**config.mk**
```make
export PLATFORM = ihp-sg13g2
export DESIGN_NAME = seq_divider
export DESIGN_NICKNAME = d
export VERILOG_FILES = /design/src/rtl/seq_divider.sv
export SDC_FILE = /design/constraint.sdc
export NUM_CORES = 1
export LEC_CHECK = 0
export ABC_AREA = 1
export BUFFER_PORTS_ARGS = -buffer_cell sg13g2_buf_2
export CAP_MARGIN = 25
export CORE_MARGIN = 20
export CORE_UTILIZATION = 34
export DETAILED_ROUTE_END_ITERATION = 7
export HOLD_SLACK_MARGIN = 0.06
export SYNTH_ARGS = -nofsm -noshare
export SYNTH_HDL_FRONTEND = slang
export SYNTH_SLANG_ARGS = --single-unit
```
**constraint.sdc**
```tcl
create_clock -name clk -period 5.45 [get_ports clk]
set_input_delay 1.09 -clock clk [delete_from_list [all_inputs] [get_ports clk]]
set_output_delay 1.09 -clock clk [all_outputs]
set_load 0.02 [all_outputs]
```
**src/rtl/seq_divider.sv**
```systemverilog
// seq_divider
//   Multicycle restoring divider: one quotient bit per clock on operand
//   magnitudes, signs reapplied when the result is registered.
//
//   clk       system clock, rising edge
//   reset     synchronous, active-high
//   start     request, accepted only in IDLE
//   issigned  1 = two's-complement divide, 0 = unsigned (sampled with start)
//   a, b      dividend / divisor (sampled with start)
//   busy      high in CALC and FINISH
//   done      one-cycle pulse in FINISH
//   q, rem    quotient / remainder, held until the next result is written
//   divzero   captured divisor was zero, cleared on the next accepted start
//
//   state  | meaning
//   IDLE   | waiting for start
//   CALC   | WIDTH shift-subtract iterations
//   FINISH | result registered, done pulse
module seq_divider #(
  parameter int WIDTH = 32
) (
  input  logic             clk,
  input  logic             reset,
  input  logic             start,
  input  logic             issigned,
  input  logic [WIDTH-1:0] a,
  input  logic [WIDTH-1:0] b,
  output logic             busy,
  output logic             done,
  output logic [WIDTH-1:0] q,
  output logic [WIDTH-1:0] rem,
  output logic             divzero
);

  localparam int CW = (WIDTH > 2) ? $clog2(WIDTH) : 1;
  localparam logic [CW-1:0] CNT_LAST = CW'(WIDTH - 1);

  typedef enum logic [1:0] {
    S_IDLE,
    S_CALC,
    S_FINISH
  } state_t;

  state_t state, state_nxt;

  logic             load, iter, last;
  logic [CW-1:0]    cnt;
  logic [WIDTH-1:0] dvd;   // dividend magnitude, quotient shifts in at the bottom
  logic [WIDTH-1:0] dvs;   // divisor magnitude
  logic [WIDTH-1:0] p;     // partial remainder, always < dvs so WIDTH bits suffice
  logic             neg_q, neg_r;

  logic [WIDTH-1:0] a_mag, b_mag;
  logic [WIDTH:0]   p_shift;
  logic [WIDTH-1:0] p_sub, p_iter, dvd_iter;
  logic             q_bit;

  always_ff @(posedge clk) begin
    if (reset) state <= S_IDLE;
    else       state <= state_nxt;
  end

  always_comb begin
    state_nxt = state;
    load      = 1'b0;
    iter      = 1'b0;
    last      = 1'b0;
    busy      = 1'b0;
    done      = 1'b0;
    case (state)
      S_IDLE: begin
        if (start) begin
          load      = 1'b1;
          state_nxt = (b == '0) ? S_FINISH : S_CALC;
        end
      end
      S_CALC: begin
        busy = 1'b1;
        iter = 1'b1;
        if (cnt == CNT_LAST) begin
          last      = 1'b1;
          state_nxt = S_FINISH;
        end
      end
      S_FINISH: begin
        busy      = 1'b1;
        done      = 1'b1;
        state_nxt = S_IDLE;
      end
      default: state_nxt = S_IDLE;
    endcase
  end

  always_comb begin
    a_mag    = (issigned && a[WIDTH-1]) ? -a : a;
    b_mag    = (issigned && b[WIDTH-1]) ? -b : b;
    p_shift  = {p, dvd[WIDTH-1]};
    q_bit    = (p_shift >= {1'b0, dvs});
    // the difference is below dvs whenever it is taken, so WIDTH bits are exact
    p_sub    = p_shift[WIDTH-1:0] - dvs;
    p_iter   = q_bit ? p_sub : p_shift[WIDTH-1:0];
    dvd_iter = {dvd[WIDTH-2:0], q_bit};
  end

  always_ff @(posedge clk) begin
    if (reset) begin
      cnt     <= '0;
      dvd     <= '0;
      dvs     <= '0;
      p       <= '0;
      neg_q   <= 1'b0;
      neg_r   <= 1'b0;
      q       <= '0;
      rem     <= '0;
      divzero <= 1'b0;
    end else begin
      if (load) begin
        cnt     <= '0;
        dvd     <= a_mag;
        dvs     <= b_mag;
        p       <= '0;
        neg_q   <= issigned & (a[WIDTH-1] ^ b[WIDTH-1]);
        neg_r   <= issigned & a[WIDTH-1];
        divzero <= 1'b0;
        if (b == '0) begin
          // divide by zero skips CALC, so the result is written here
          q       <= '1;
          rem     <= a;
          divzero <= 1'b1;
        end
      end
      if (iter) begin
        cnt <= cnt + CW'(1);
        dvd <= dvd_iter;
        p   <= p_iter;
        if (last) begin
          q   <= neg_q ? -dvd_iter : dvd_iter;
          rem <= neg_r ? -p_iter : p_iter;
        end
      end
    end
  end

endmodule

```
Yosys cells after proc, flatten, opt, wreduce, memory -nomap -nowiden
Index checks and enable logic that the tools add are counted.

Add/sub/neg operators: 6. Magnitude comparators: 1. Eq/ne operators: 5. Multiplexer cells: 31. Bitwise logic cells: 3. Reductions and logical operators: 7.

Operator list (count): $mux W32 (17); $neg A32 Y32 (4); $ge A33 B32 Y1 (1); $logic_not A32 Y1 (1); $sub A32 B32 Y32 (1); $mux W5 (2); $mux W1 (8); $mux W2 (3); $add A5 B1 Y5 const B (1); $eq A5 B5 Y1 const B (1); $ne A2 B2 Y1 const B (2); $pmux W2 S2 (1); $and A1 B1 Y1 (2); $eq A2 B1 Y1 const B (1); $eq A2 B2 Y1 const B (1); $logic_and A1 B1 Y1 (2); $logic_not A2 Y1 (1); $reduce_and A2 Y1 (1); $reduce_bool A2 Y1 (1); $reduce_or A2 Y1 (1); $xor A1 B1 Y1 (1).

Register bits after elaboration: 170. Input bits: 68. Output and inout bits: 67. Logic and storage cells: 63.

Depth between registers and ports, before layout
Gate-level depths: netlist of the first run.

Depth after elaboration: 6. Depth in mapped cells: 54. Gate-level depth less buffers: 54.

Worst setup path before layout of the first run
OpenSTA, ideal clock, no wires.

Kind: in2reg. Start point: input port b[0]. End point: register q[26]. Data arrival time: 4.141 ns. Path slack: 1.185 ns. Cell stages on the path: 36. Buffers on the path: 2. Path through: inv_1 > nand3b_1 > nand2b_1 > nor4_1 > nand3b_1 > nor2_1 > inv_1 > nor3_1 > nand2b_1 > nor2_1 > inv_1 > nor2_1 > inv_1 > nor3_1 > nand2b_1 > nor2_1 > inv_1 > nor2_1 > inv_1 > nor3_1 > nand2b_1 > nor2_1 > inv_1 > nor3_1 > nand2b_1 > nor2_1 > nand4_1 > nor2_1 > inv_1 > nor2_1 > buf_1 > nor2_1 > inv_1 > buf_1 > o21ai_1 > a21oi_1.

Longest elaborated chain between the ends: 5.

RTL lines: start, declared (line 27) `input logic [WIDTH-1:0] b,`; $logic_not A32 Y1 * (line 125) `if (b == '0) begin`; $mux W32 * (line 125); $mux W32 * (line 117) `if (load) begin`; $mux W32 (line 136) `if (last) begin`; $mux W32 * (line 132) `if (iter) begin`; end signal, assigned (line 137) `q <= neg_q ? -dvd_iter : dvd_iter;`; end, declared (line 30) `output logic [WIDTH-1:0] q,`.

Mark *: on every way between the ends. The rest lies on a longest branch, timed or not. A chain may end at the register's enable or synchronous reset.

Final worst setup path of the first run
Start point: register p[0]. End point: register rem[31].

Longest elaborated chain between the ends: 6.

RTL lines: start, declared (line 50) `logic [WIDTH-1:0] p;`; start signal, assigned (line 135) `p <= p_iter;`; $sub A32 B32 Y32 / $ge A33 B32 Y1 (equally long branches) (line 100, 98); $mux W32 * (line 101) `p_iter = q_bit ? p_sub : p_shift[WIDTH-1:0];`; $neg A32 Y32 (line 138) `rem <= neg_r ? -p_iter : p_iter;`; $mux W32 * (line 138); $mux W32 * (line 136); $mux W32 * (line 132); end signal, assigned (line 138); end, declared (line 31) `output logic [WIDTH-1:0] rem,`.

Marks and branches as above.

==> results.toml, run 1 <==
[min_path]
worstHoldPathCells = 2
holdCritStartpoint = "p[18]$_SDFFE_PP0P_"
hp-class = "reg -> reg"
min_to = "p[18]$_SDFFE_PP0P_"

[route]
final_antenna_net_count = 0
via_per_inst = 5.801
wl_per_cell_um = 25.32
drt-total-wl_um = 50510
drc = 0
drt-metal2-wl_um = 25710
wl_metal4_um = 1893
drtIter0Drc = 612
drt_first_pass_iters = 4
dr_wl_metal3_um = 22900
vias = 11570

[sta]
tightest_slew_ns = 0.5988
hold_violations = 0
drv_fanout = 1
period_share_pct = 91.64
finalSetupViolations = 0
slew_headroom_pct = 76.12
slew_violations = 0
fmax_mhz = 200.2
postLayoutSetupSlackWorst_ns = 0.4555
whs_ns = 0.3034
fin_skew_ns = 0.01043
post-route-min-period_ns = 4.994

[floorplanning]
die_h_um = 286.7
die_w_um = 286.7
initial_core_util_pct = 34.73
dieArea_sq_mm = 0.08219
core_area_sq_mm = 0.05957
io_pins = 135
taps = 0
num_rows = 64

[global_route]
grt_pass1_wl_um = 76490
grtUsageTotal_pct = 8.055
grt_antenna_before_repair = 0
grt_max_degree = 17
grt_pass1_vias = 11560
grt_overflow_total = 0

[final_layout]
area_growth_pct = 20.92
n_antenna_cell = 0
postLayoutCoreUtil_pct = 42.00
drive_above_1_share_pct = 11.68
layout.cells.non_filler = 1995
fin_nets = 2055
mostFrequentLayoutCells = "255 x a21oi_1, 221 x nand2_1, 208 x o21ai_1"
layout_commonest_cell = "a21oi_1"

[power_and_ir_drop]
leakage_uw = 2.252
ir_drop_v = 0.005803
power_density_mw_per_mm2 = 164.9
total_power_uw = 4126

[cts]
cts.root.buffer_cell = "buf_8"
postCtsHoldBufs = 0
clk_path_buf_depth = 3
clkTransAtPathRegs_ns = 0.03
clk_latency_ns = 0.38
cts_inserted_buffers = 49
cts_sinks = 170
cts_tree = "done"
htreeDepth = 5

[setup_path]
worstPathArrival_ns = 5.22
regToRegEndpoint = "rem[31]$_SDFF_PP0_"
path_max_fanout = 6
r2r_slack_ns = 0.46
reg2reg_from = "p[0]$_SDFFE_PP0P_"
r2r.worst_path.cells = 51
crit_path_top_delay_cell = "nand4_1"
cp_common_cell = "nand2_2"
required_ns = 5.68
path_class = "reg -> reg"
worstSetupEndpointType = "flip-flop"
cp-start-kind = "flip-flop"
critPathMaxStageDelay_ns = 0.25

[logic_synthesis]
synth_xor_area_share_pct = 4.841
yosysTopAreaCellShare_pct = 40.26
synth_cells = 1592
synth_compound_area_share_pct = 25.39
synth_top_area_cell = "dfrbpq_1"
muxShareOfSynthArea_pct = 0
syn_area_per_cell_sq_um = 13.00
synth_comb_area_leader = "compound AO/OA/AOI/OAI gates"
syn_area_sq_mm = 0.02069
synth-main-ff-cell = "dfrbpq_1"
ys_ff_latch = 170
synthSimpleGateAreaFrac_pct = 21.87
synth.yosys.warnings = 1
yosys.cell_types.count = 31
ys_seq_area_share_pct = 40.26
synth.area.top_cells = "dfrbpq_1 40%, a21oi_1 11%, o21ai_1 9.1%"

[status]
outcome = "finished, violations left"
failed_checks = "fanout limit"

[placed_design]
dp_slack_ns = 0.2158
dpl.hpwl_um = 41550
portBuffers = 134
dp.cells = 1924
place_congestion = 0.5110

[job]
maxCapViolations = 0
-- layer usage --
metal   up-vias  global-route usage [%]  share of wire [%]
Metal1     6068                       -                  -
Metal3      267                   13.27                 45
Metal4        3                  0.1841                3.7
Metal2     5234                   19.38                 51
Metal5        -                       0              0.016
-- power breakdown --
part | internal, uW | switching, uW | total [uW]
clock | 876 | 430 | 1310
combinational | 350 | 633 | 983
sequential | 1790 | 48.8 | 1830
-- synthesized netlist by cell type (2+ instances only) --
cell / count
nor4_1: 2
or2_1: 3
nor2_1: 107
a221oi_1: 6
inv_1: 157
nor3_2: 4
nor2b_1: 7
nor2_2: 5
nor3_1: 15
a21o_1: 45
nand3_1: 63
nand2_2: 26
xor2_1: 20
xnor2_1: 49
a22oi_1: 35
nand2_1: 223
and2_1: 15
nand2b_1: 59
o21ai_1: 208
nand3b_1: 9
nand4_1: 10
a21oi_1: 255
buf_1: 92
dfrbpq_1: 170
-- sequential cells by signal, summed over array words and instances, names as in the netlist --
register / cells
cnt: 5
rem: 32
state: 2
dvd: 32
dvs: 32
neg_r: 1
divzero: 1
neg_q: 1
p: 32
q: 32
-- worst max-delay path by stage --
| stage | from | to | cells past startpoint |
|---|---|---|---|
| final | p[0]$_SDFFE_PP0P_ | rem[31]$_SDFF_PP0_ | 51 |
| after detailed placement | b[0] | rem[9]$_SDFF_PP0_ | 37 |
| after global placement | b[0] | rem[9]$_SDFF_PP0_ | 37 |
| after floorplan | b[0] | q[26]$_SDFF_PP0_ | 36 |
| after global routing | p[0]$_SDFFE_PP0P_ | rem[30]$_SDFF_PP0_ | 51 |
| after CTS | dvd[31]$_SDFFE_PP0P_ | rem[31]$_SDFF_PP0_ | 49 |
-- through the flow --
stage	setup TNS (ns)	cell area, sq um
2_1_floorplan	0	21920
4_1_cts	0	24900
5_1_grt	-0.1417	25020
3_3_place_gp	0	23340
6_report	0	25020
3_5_place_dp	0	23340
-- layout make-up --
class / count / area [sq um]
clock buffers: 49 / 1504
clock inverters: 10 / 54.43
fillers: 3854 / 34550
inverters: 159 / 874.5
multi-input cells: 1168 / 10800
flip-flops and latches: 170 / 8330
tie cells: 170 / 1234
repair buffers: 269 / 2221
-- cells by family (layout without fill, tap and decap cells) --
kind of cell | Yosys count | count (layout)
buffers and inverters | 253 | 487
other | 1 | 170
DFF | 170 | 170
xor gates and xnor gates | 69 | 69
AOI/OAI and AO/OA | 550 | 550
and+or+nand+nor | 549 | 549
-- repair_timing --
item                       CTS  global route
resized for setup            0             6
setup buffers                0            12
setup endpoints to repair    0            30
-- critical path: cells and delay by family, from the launching register on --
kind / cells / cell delay (ns)
flip-flops: 1 / 0.23
buffers and inverters: 3 / 0.38
AO/OA/AOI/OAI: 4 / 0.49
AND/OR/NAND/NOR: 44 / 3.77
Power figures use the tool's default switching activity.
==> run 2: changes to the inputs <==
PLACE_DENSITY = 0.6   (was not set)
==> results.toml, run 2 (synthesis gave the netlist of run 1 again) <==
[final_layout]
postLayoutCoreUtil_pct = 41.84
area_growth_pct = 20.47
mostFrequentLayoutCells = "255 x a21oi_1, 223 x nand2_1, 208 x o21ai_1"
area.sequential_sq_mm = 0.008328
drive_above_1_share_pct = 11.33
multi_input_area_sq_mm = 0.01078
layout.cells.non_filler = 1986
fillers = 3860
n_antenna_cell = 0
fin_nets = 2046
layout_commonest_cell = "a21oi_1"

[floorplanning]
die_w_um = 286.7
num_rows = 64
die_h_um = 286.7
initial_core_util_pct = 34.73
io_pins = 135
core_area_sq_mm = 0.05957
dieArea_sq_mm = 0.08219
taps = 0

[setup_path]
path_max_fanout = 6
required_ns = 5.69
crit_buf_inv = 2
worstPathArrival_ns = 5.17
cpLargestDelayFamily = "simple AND/OR/NAND/NOR gates"
r2r.worst_path.cells = 50
cp-start-kind = "flip-flop"
cp.depth = 50
worstSetupEndpointType = "flip-flop"
crit_path_top_delay_cell = "dfrbpq_1"
path_class = "reg -> reg"
critPathMaxStageDelay_ns = 0.23
cp_common_cell = "nand2_2"

[sta]
setup_tns_ns = 0
whs_ns = 0.3112
tightest_slew_ns = 0.3876
fmax_mhz = 202.8
finalSetupViolations = 0
slew_violations = 0
fin_skew_ns = 0.01008
slew_headroom_pct = 84.54
period_share_pct = 90.48
rsz0062_at_grt = "no"
hold_violations = 0
post-route-min-period_ns = 4.931
drv_fanout = 1

[job]
maxCapViolations = 0

[global_route]
grt_overflow_total = 0
grt_pass1_vias = 11430
grt_pass1_wl_um = 76560
grt_max_degree = 17
grt_antenna_before_repair = 0
grtUsageTotal_pct = 8.036

[route]
drt-total-wl_um = 50750
vias = 11440
final_antenna_net_count = 0
drtIter0Drc = 512
drt_first_pass_iters = 5
wl_per_cell_um = 25.55
drc = 0
via_per_inst = 5.762

[power_and_ir_drop]
ir_drop_v = 0.005774
power_density_mw_per_mm2 = 165.4
leakage_uw = 2.252

[status]
outcome = "finished, violations left"
failed_checks = "fanout limit"

[placed_design]
dp.cells = 1922
dpl.hpwl_um = 41710
portBuffers = 134
place_congestion = 0.5058

[cts]
clk_latency_ns = 0.37
htreeDepth = 5
cts_sinks = 170
cts.root.buffer_cell = "buf_8"
clkTransAtPathRegs_ns = 0.03
postCtsHoldBufs = 0
clk_path_buf_depth = 3
cts_inserted_buffers = 49
cts_tree = "done"

[min_path]
hp-class = "reg -> reg"
worstHoldPathCells = 2
## run 2: metrics by stage
stage	worst slack [ns]	cell area [sq um]	power, uW
after floorplan	1.185	21920	2552
after global placement	0.2888	23310	2765
after detailed placement	0.2689	23310	2784
after CTS	0.4320	24870	4103
after global routing	0.01544	24920	4313
final	0.5188	24920	4122
## run 2: repair_timing
action,in CTS,in global routing
setup endpoints to repair,0,5
resized for setup,0,0
setup buffers,0,5
## run 2: path summary, 6_finish.rpt
kind | start | endpoint | slack (ns)
worst min-delay path | p[20]$_SDFFE_PP0P_ | p[20]$_SDFFE_PP0P_ | 0.31
worst max-delay path | dvd[31]$_SDFFE_PP0P_ | rem[31]$_SDFF_PP0_ | 0.52
worst max register to register | dvd[31]$_SDFFE_PP0P_ | rem[31]$_SDFF_PP0_ | 0.52
worst min register to register | p[20]$_SDFFE_PP0P_ | p[20]$_SDFFE_PP0P_ | 0.31
## run 2: report_power, final
group / switching, uW / internal, uW
clock network: 442 / 876
logic: 621 / 345
registers: 50.0 / 1780
## run 2: area by class of cell
class,instances,share of cell area [%]
clock inverters,10,0.2184
repair buffers,260,8.626
clock buffers,49,6.035
flip-flops and latches,170,33.41
tie cells,170,4.950
multi-input cells,1168,43.26
inverters,159,3.501
## run 2: worst reg2reg max path: cells and delay by family (launching register included)
kind                   cells  stage delay (ns)
buffers and inverters      2             0.25
AO/OA/AOI/OAI              3             0.43
flip-flops                 1             0.23
AND/OR/NAND/NOR           45             3.93
## run 2: per-layer routing
layer | vias to the layer above | part of all wire, % | routed length, um | global-route usage (%)
Metal4 | 0 | 2.9 | 1493 | 0.1157
Metal3 | 208 | 46 | 23220 | 13.53
Metal2 | 5179 | 51 | 26040 | 19.04
Metal5 | - | 0 | 0 | 0
Metal1 | 6056 | - | - | -
==> run 3: changes to the inputs <==
ABC_AREA = not set   (was 1)
PLACE_DENSITY = 0.59   (was 0.6)
SLEW_MARGIN = 20   (was not set)
==> results.toml, run 3 <==
[sta]
slew_violations = 0
period_share_pct = 74.12
post-route-min-period_ns = 4.040
tightest_slew_ns = 0.5312
fmax_mhz = 247.5
slew_headroom_pct = 78.81
drv_fanout = 1
finalSetupViolations = 0
rsz0062_at_grt = "no"
hold_violations = 0
setup_tns_ns = 0
fin_skew_ns = 0.02730

[cts]
clk_latency_ns = 0.39
htreeDepth = 5
postCtsHoldBufs = 0
cts_setup_buffers = 0
cts.root.buffer_cell = "buf_8"
clkTransAtPathRegs_ns = 0.03
cts_inserted_buffers = 49
cts_sinks = 170
cts_tree = "done"
clk_path_buf_depth = 3
cts_resized = 0

[setup_path]
required_ns = 5.69
r2r_slack_ns = 1.52
critPathMaxStageDelay_ns = 0.26
path_max_fanout = 8
worstPathArrival_ns = 4.28
crit_buf_inv = 4
path_class = "in -> reg"
crit_path_top_delay_cell = "nand4_1"
r2r.worst_path.cells = 16
cpLargestDelayFamily = "simple AND/OR/NAND/NOR gates"
path_cells = "buf_2 > nor4_2 > and4_1 > nand4_1 > or4_1 > nor4_2 > nand4_1 > nand3b_1 > or4_1 > nor2_2 > nand2b_2 > nor4_2 > buf_1 > buf_1 > buf_1 > and2_1 > a221oi_1 > nor3_1"
regToRegEndpoint = "q[28]$_SDFF_PP0_"
reg2reg_from = "dvs[5]$_SDFFE_PP0P_"
worstSetupEndpointType = "flip-flop"
cp-start-kind = "input pin"

[status]
outcome = "finished, violations left"
failed_checks = "fanout limit"

[global_route]
grt_antenna_before_repair = 0
metal3_usage_pct = 13.17
grt.busiest_layer = "Metal2"
grt_overflow_total = 0
grt_pass1_vias = 13850
grt_max_degree = 17
grt_use_metal2_pct = 18.31
grtUsageTotal_pct = 7.773
grt_pass1_wl_um = 92200
gr-usage-metal4_pct = 0.1120

[route]
drc = 0
drtIter0Drc = 789
vias = 13710
drt_first_pass_iters = 5
final_antenna_net_count = 0
via_per_inst = 6.194
wl_per_cell_um = 26.92
drt-total-wl_um = 59580

[power_and_ir_drop]
p_sw_share_pct = 22.41
power_density_mw_per_mm2 = 127.3
clkPwrFrac_pct = 36.1
p_comb_share_pct = 14.9
pwr-share-seq_pct = 49.0
total_power_uw = 3639
leakage_uw = 2.987
p_int_uw = 2821
net-switching-power_uw = 815.7
ir_drop_v = 0.004943

[final_layout]
layout_commonest_cell = "nor2_1"
drive_above_1_share_pct = 9.309
layout.cells.non_filler = 2213
fin_nets = 2273
n_antenna_cell = 0
area_growth_pct = 11.23
mostFrequentLayoutCells = "256 x nor2_1, 170 x dfrbpq_1, 170 x tiehi"

[logic_synthesis]
synth_xor_area_share_pct = 9.548
synth_cells = 1956
synth_comb_area_leader = "simple AND/OR/NAND/NOR gates"
synth_compound_area_share_pct = 16.03
muxShareOfSynthArea_pct = 1.695
yosys.cell_types.count = 37
synth-main-ff-cell = "dfrbpq_1"
syn_area_sq_mm = 0.02570
synthSimpleGateAreaFrac_pct = 30.00
synth_top_area_cell = "dfrbpq_1"
synth.yosys.warnings = 1
yosysMostFrequentCell = "nor2_1"
yosysTopAreaCellShare_pct = 32.41
ys_seq_area_share_pct = 32.41
synth.area.top_cells = "dfrbpq_1 32%, nor2_1 7.2%, xnor2_1 6.1%"
syn_area_per_cell_sq_um = 13.14
yosys-top-cells-count = "256 x nor2_1, 191 x buf_1, 170 x dfrbpq_1"
ys_ff_latch = 170

[floorplanning]
die_h_um = 314.9
taps = 0
core_area_sq_mm = 0.07472
dieArea_sq_mm = 0.09917
num_rows = 72
initial_core_util_pct = 34.39
die_w_um = 314.9
io_pins = 135

[job]
maxCapViolations = 0

[min_path]
holdCritStartpoint = "state[1]$_SDFFE_PP0P_"
worstHoldPathCells = 1
min_to = "state[1]$_SDFFE_PP0P_"
hp-class = "reg -> reg"

[placed_design]
place_congestion = 0.4909
dp.cells = 2154
dpl.hpwl_um = 48680
portBuffers = 134
-- run 3: cell types whose count changed after synthesis, moves of 44 or more --
cell / before / now
xnor2_1: 49 / 108
nand2_1: 223 / 164
buf_1: 92 / 191
a221oi_1: 6 / 71
o21ai_1: 208 / 110
inv_1: 157 / 66
buf_2: 1 / 45
nor2_1: 107 / 256
nor3_1: 15 / 95
a21oi_1: 255 / 114
-- run 3: area by class of cell --
type	instances	area, sq um
Clock inverter	10	54.43
Sequential cell	170	8328
Multi-Input combinational cell	1453	14720
Clock buffer	49	1504
Fill cell	4878	46140
Inverter	66	359.3
Tie cell	170	1234
Timing Repair Buffer	295	2384
-- run 3: metal layers --
layer,vias up,wire [um]
Metal5,-,16
Metal2,6312,30110
Metal1,7124,-
Metal4,4,1412
Metal3,268,28040
-- run 3: worst register-to-register path, delay by kind of cell, from the launching register on --
kind            cells  stage delay (ns)
buf+inv             1             0.25
xor+xnor            1             0.11
flops               1             0.24
simple gates        9             2.27
compound gates      5             0.93
-- run 3: power groups by stage --
stage	Clock [uW]	Sequential [uW]	Combinational, uW
floorplan	0	1760	459
global placement	0	1800	530
detailed placement	0	1800	537
CTS	1330	1780	540
global route	1390	1790	608
finish	1310	1780	544
-- run 3: kinds of logic (layout without fill, tap and decap cells) --
kind of cell | Yosys count | in the layout
AOI/OAI and AO/OA | 389 | 389
xor gates and xnor gates | 169 | 169
buffers and inverters | 332 | 420
DFF | 170 | 170
muxes | 24 | 24
other | 1 | 170
and+or+nand+nor | 871 | 871
-- run 3: per-stage QoR --
stage               hold WS [ns]  util [%]  cell area, sq um  setup WS [ns]
finish                    0.2770     38.25             28580          1.410
floorplan                 0.2497         -             26920          1.909
global route              0.2941     38.25             28580          1.077
CTS                       0.2744     38.25             28580          1.372
detailed placement        0.2651     36.16             27020         0.9760
global placement          0.2653     36.16             27020          1.054
-- run 3: worst max path at each step --
stage	startpoint	end	slack (ns)	cells after the start
after global placement	b[0]	rem[4]$_SDFF_PP0_	1.05	18
final	b[0]	rem[4]$_SDFF_PP0_	1.41	18
after global routing	b[0]	rem[8]$_SDFF_PP0_	1.08	18
after floorplan	b[0]	rem[31]$_SDFF_PP0_	1.91	19
after CTS	b[0]	rem[11]$_SDFF_PP0_	1.37	18
after detailed placement	b[0]	rem[4]$_SDFF_PP0_	0.98	18
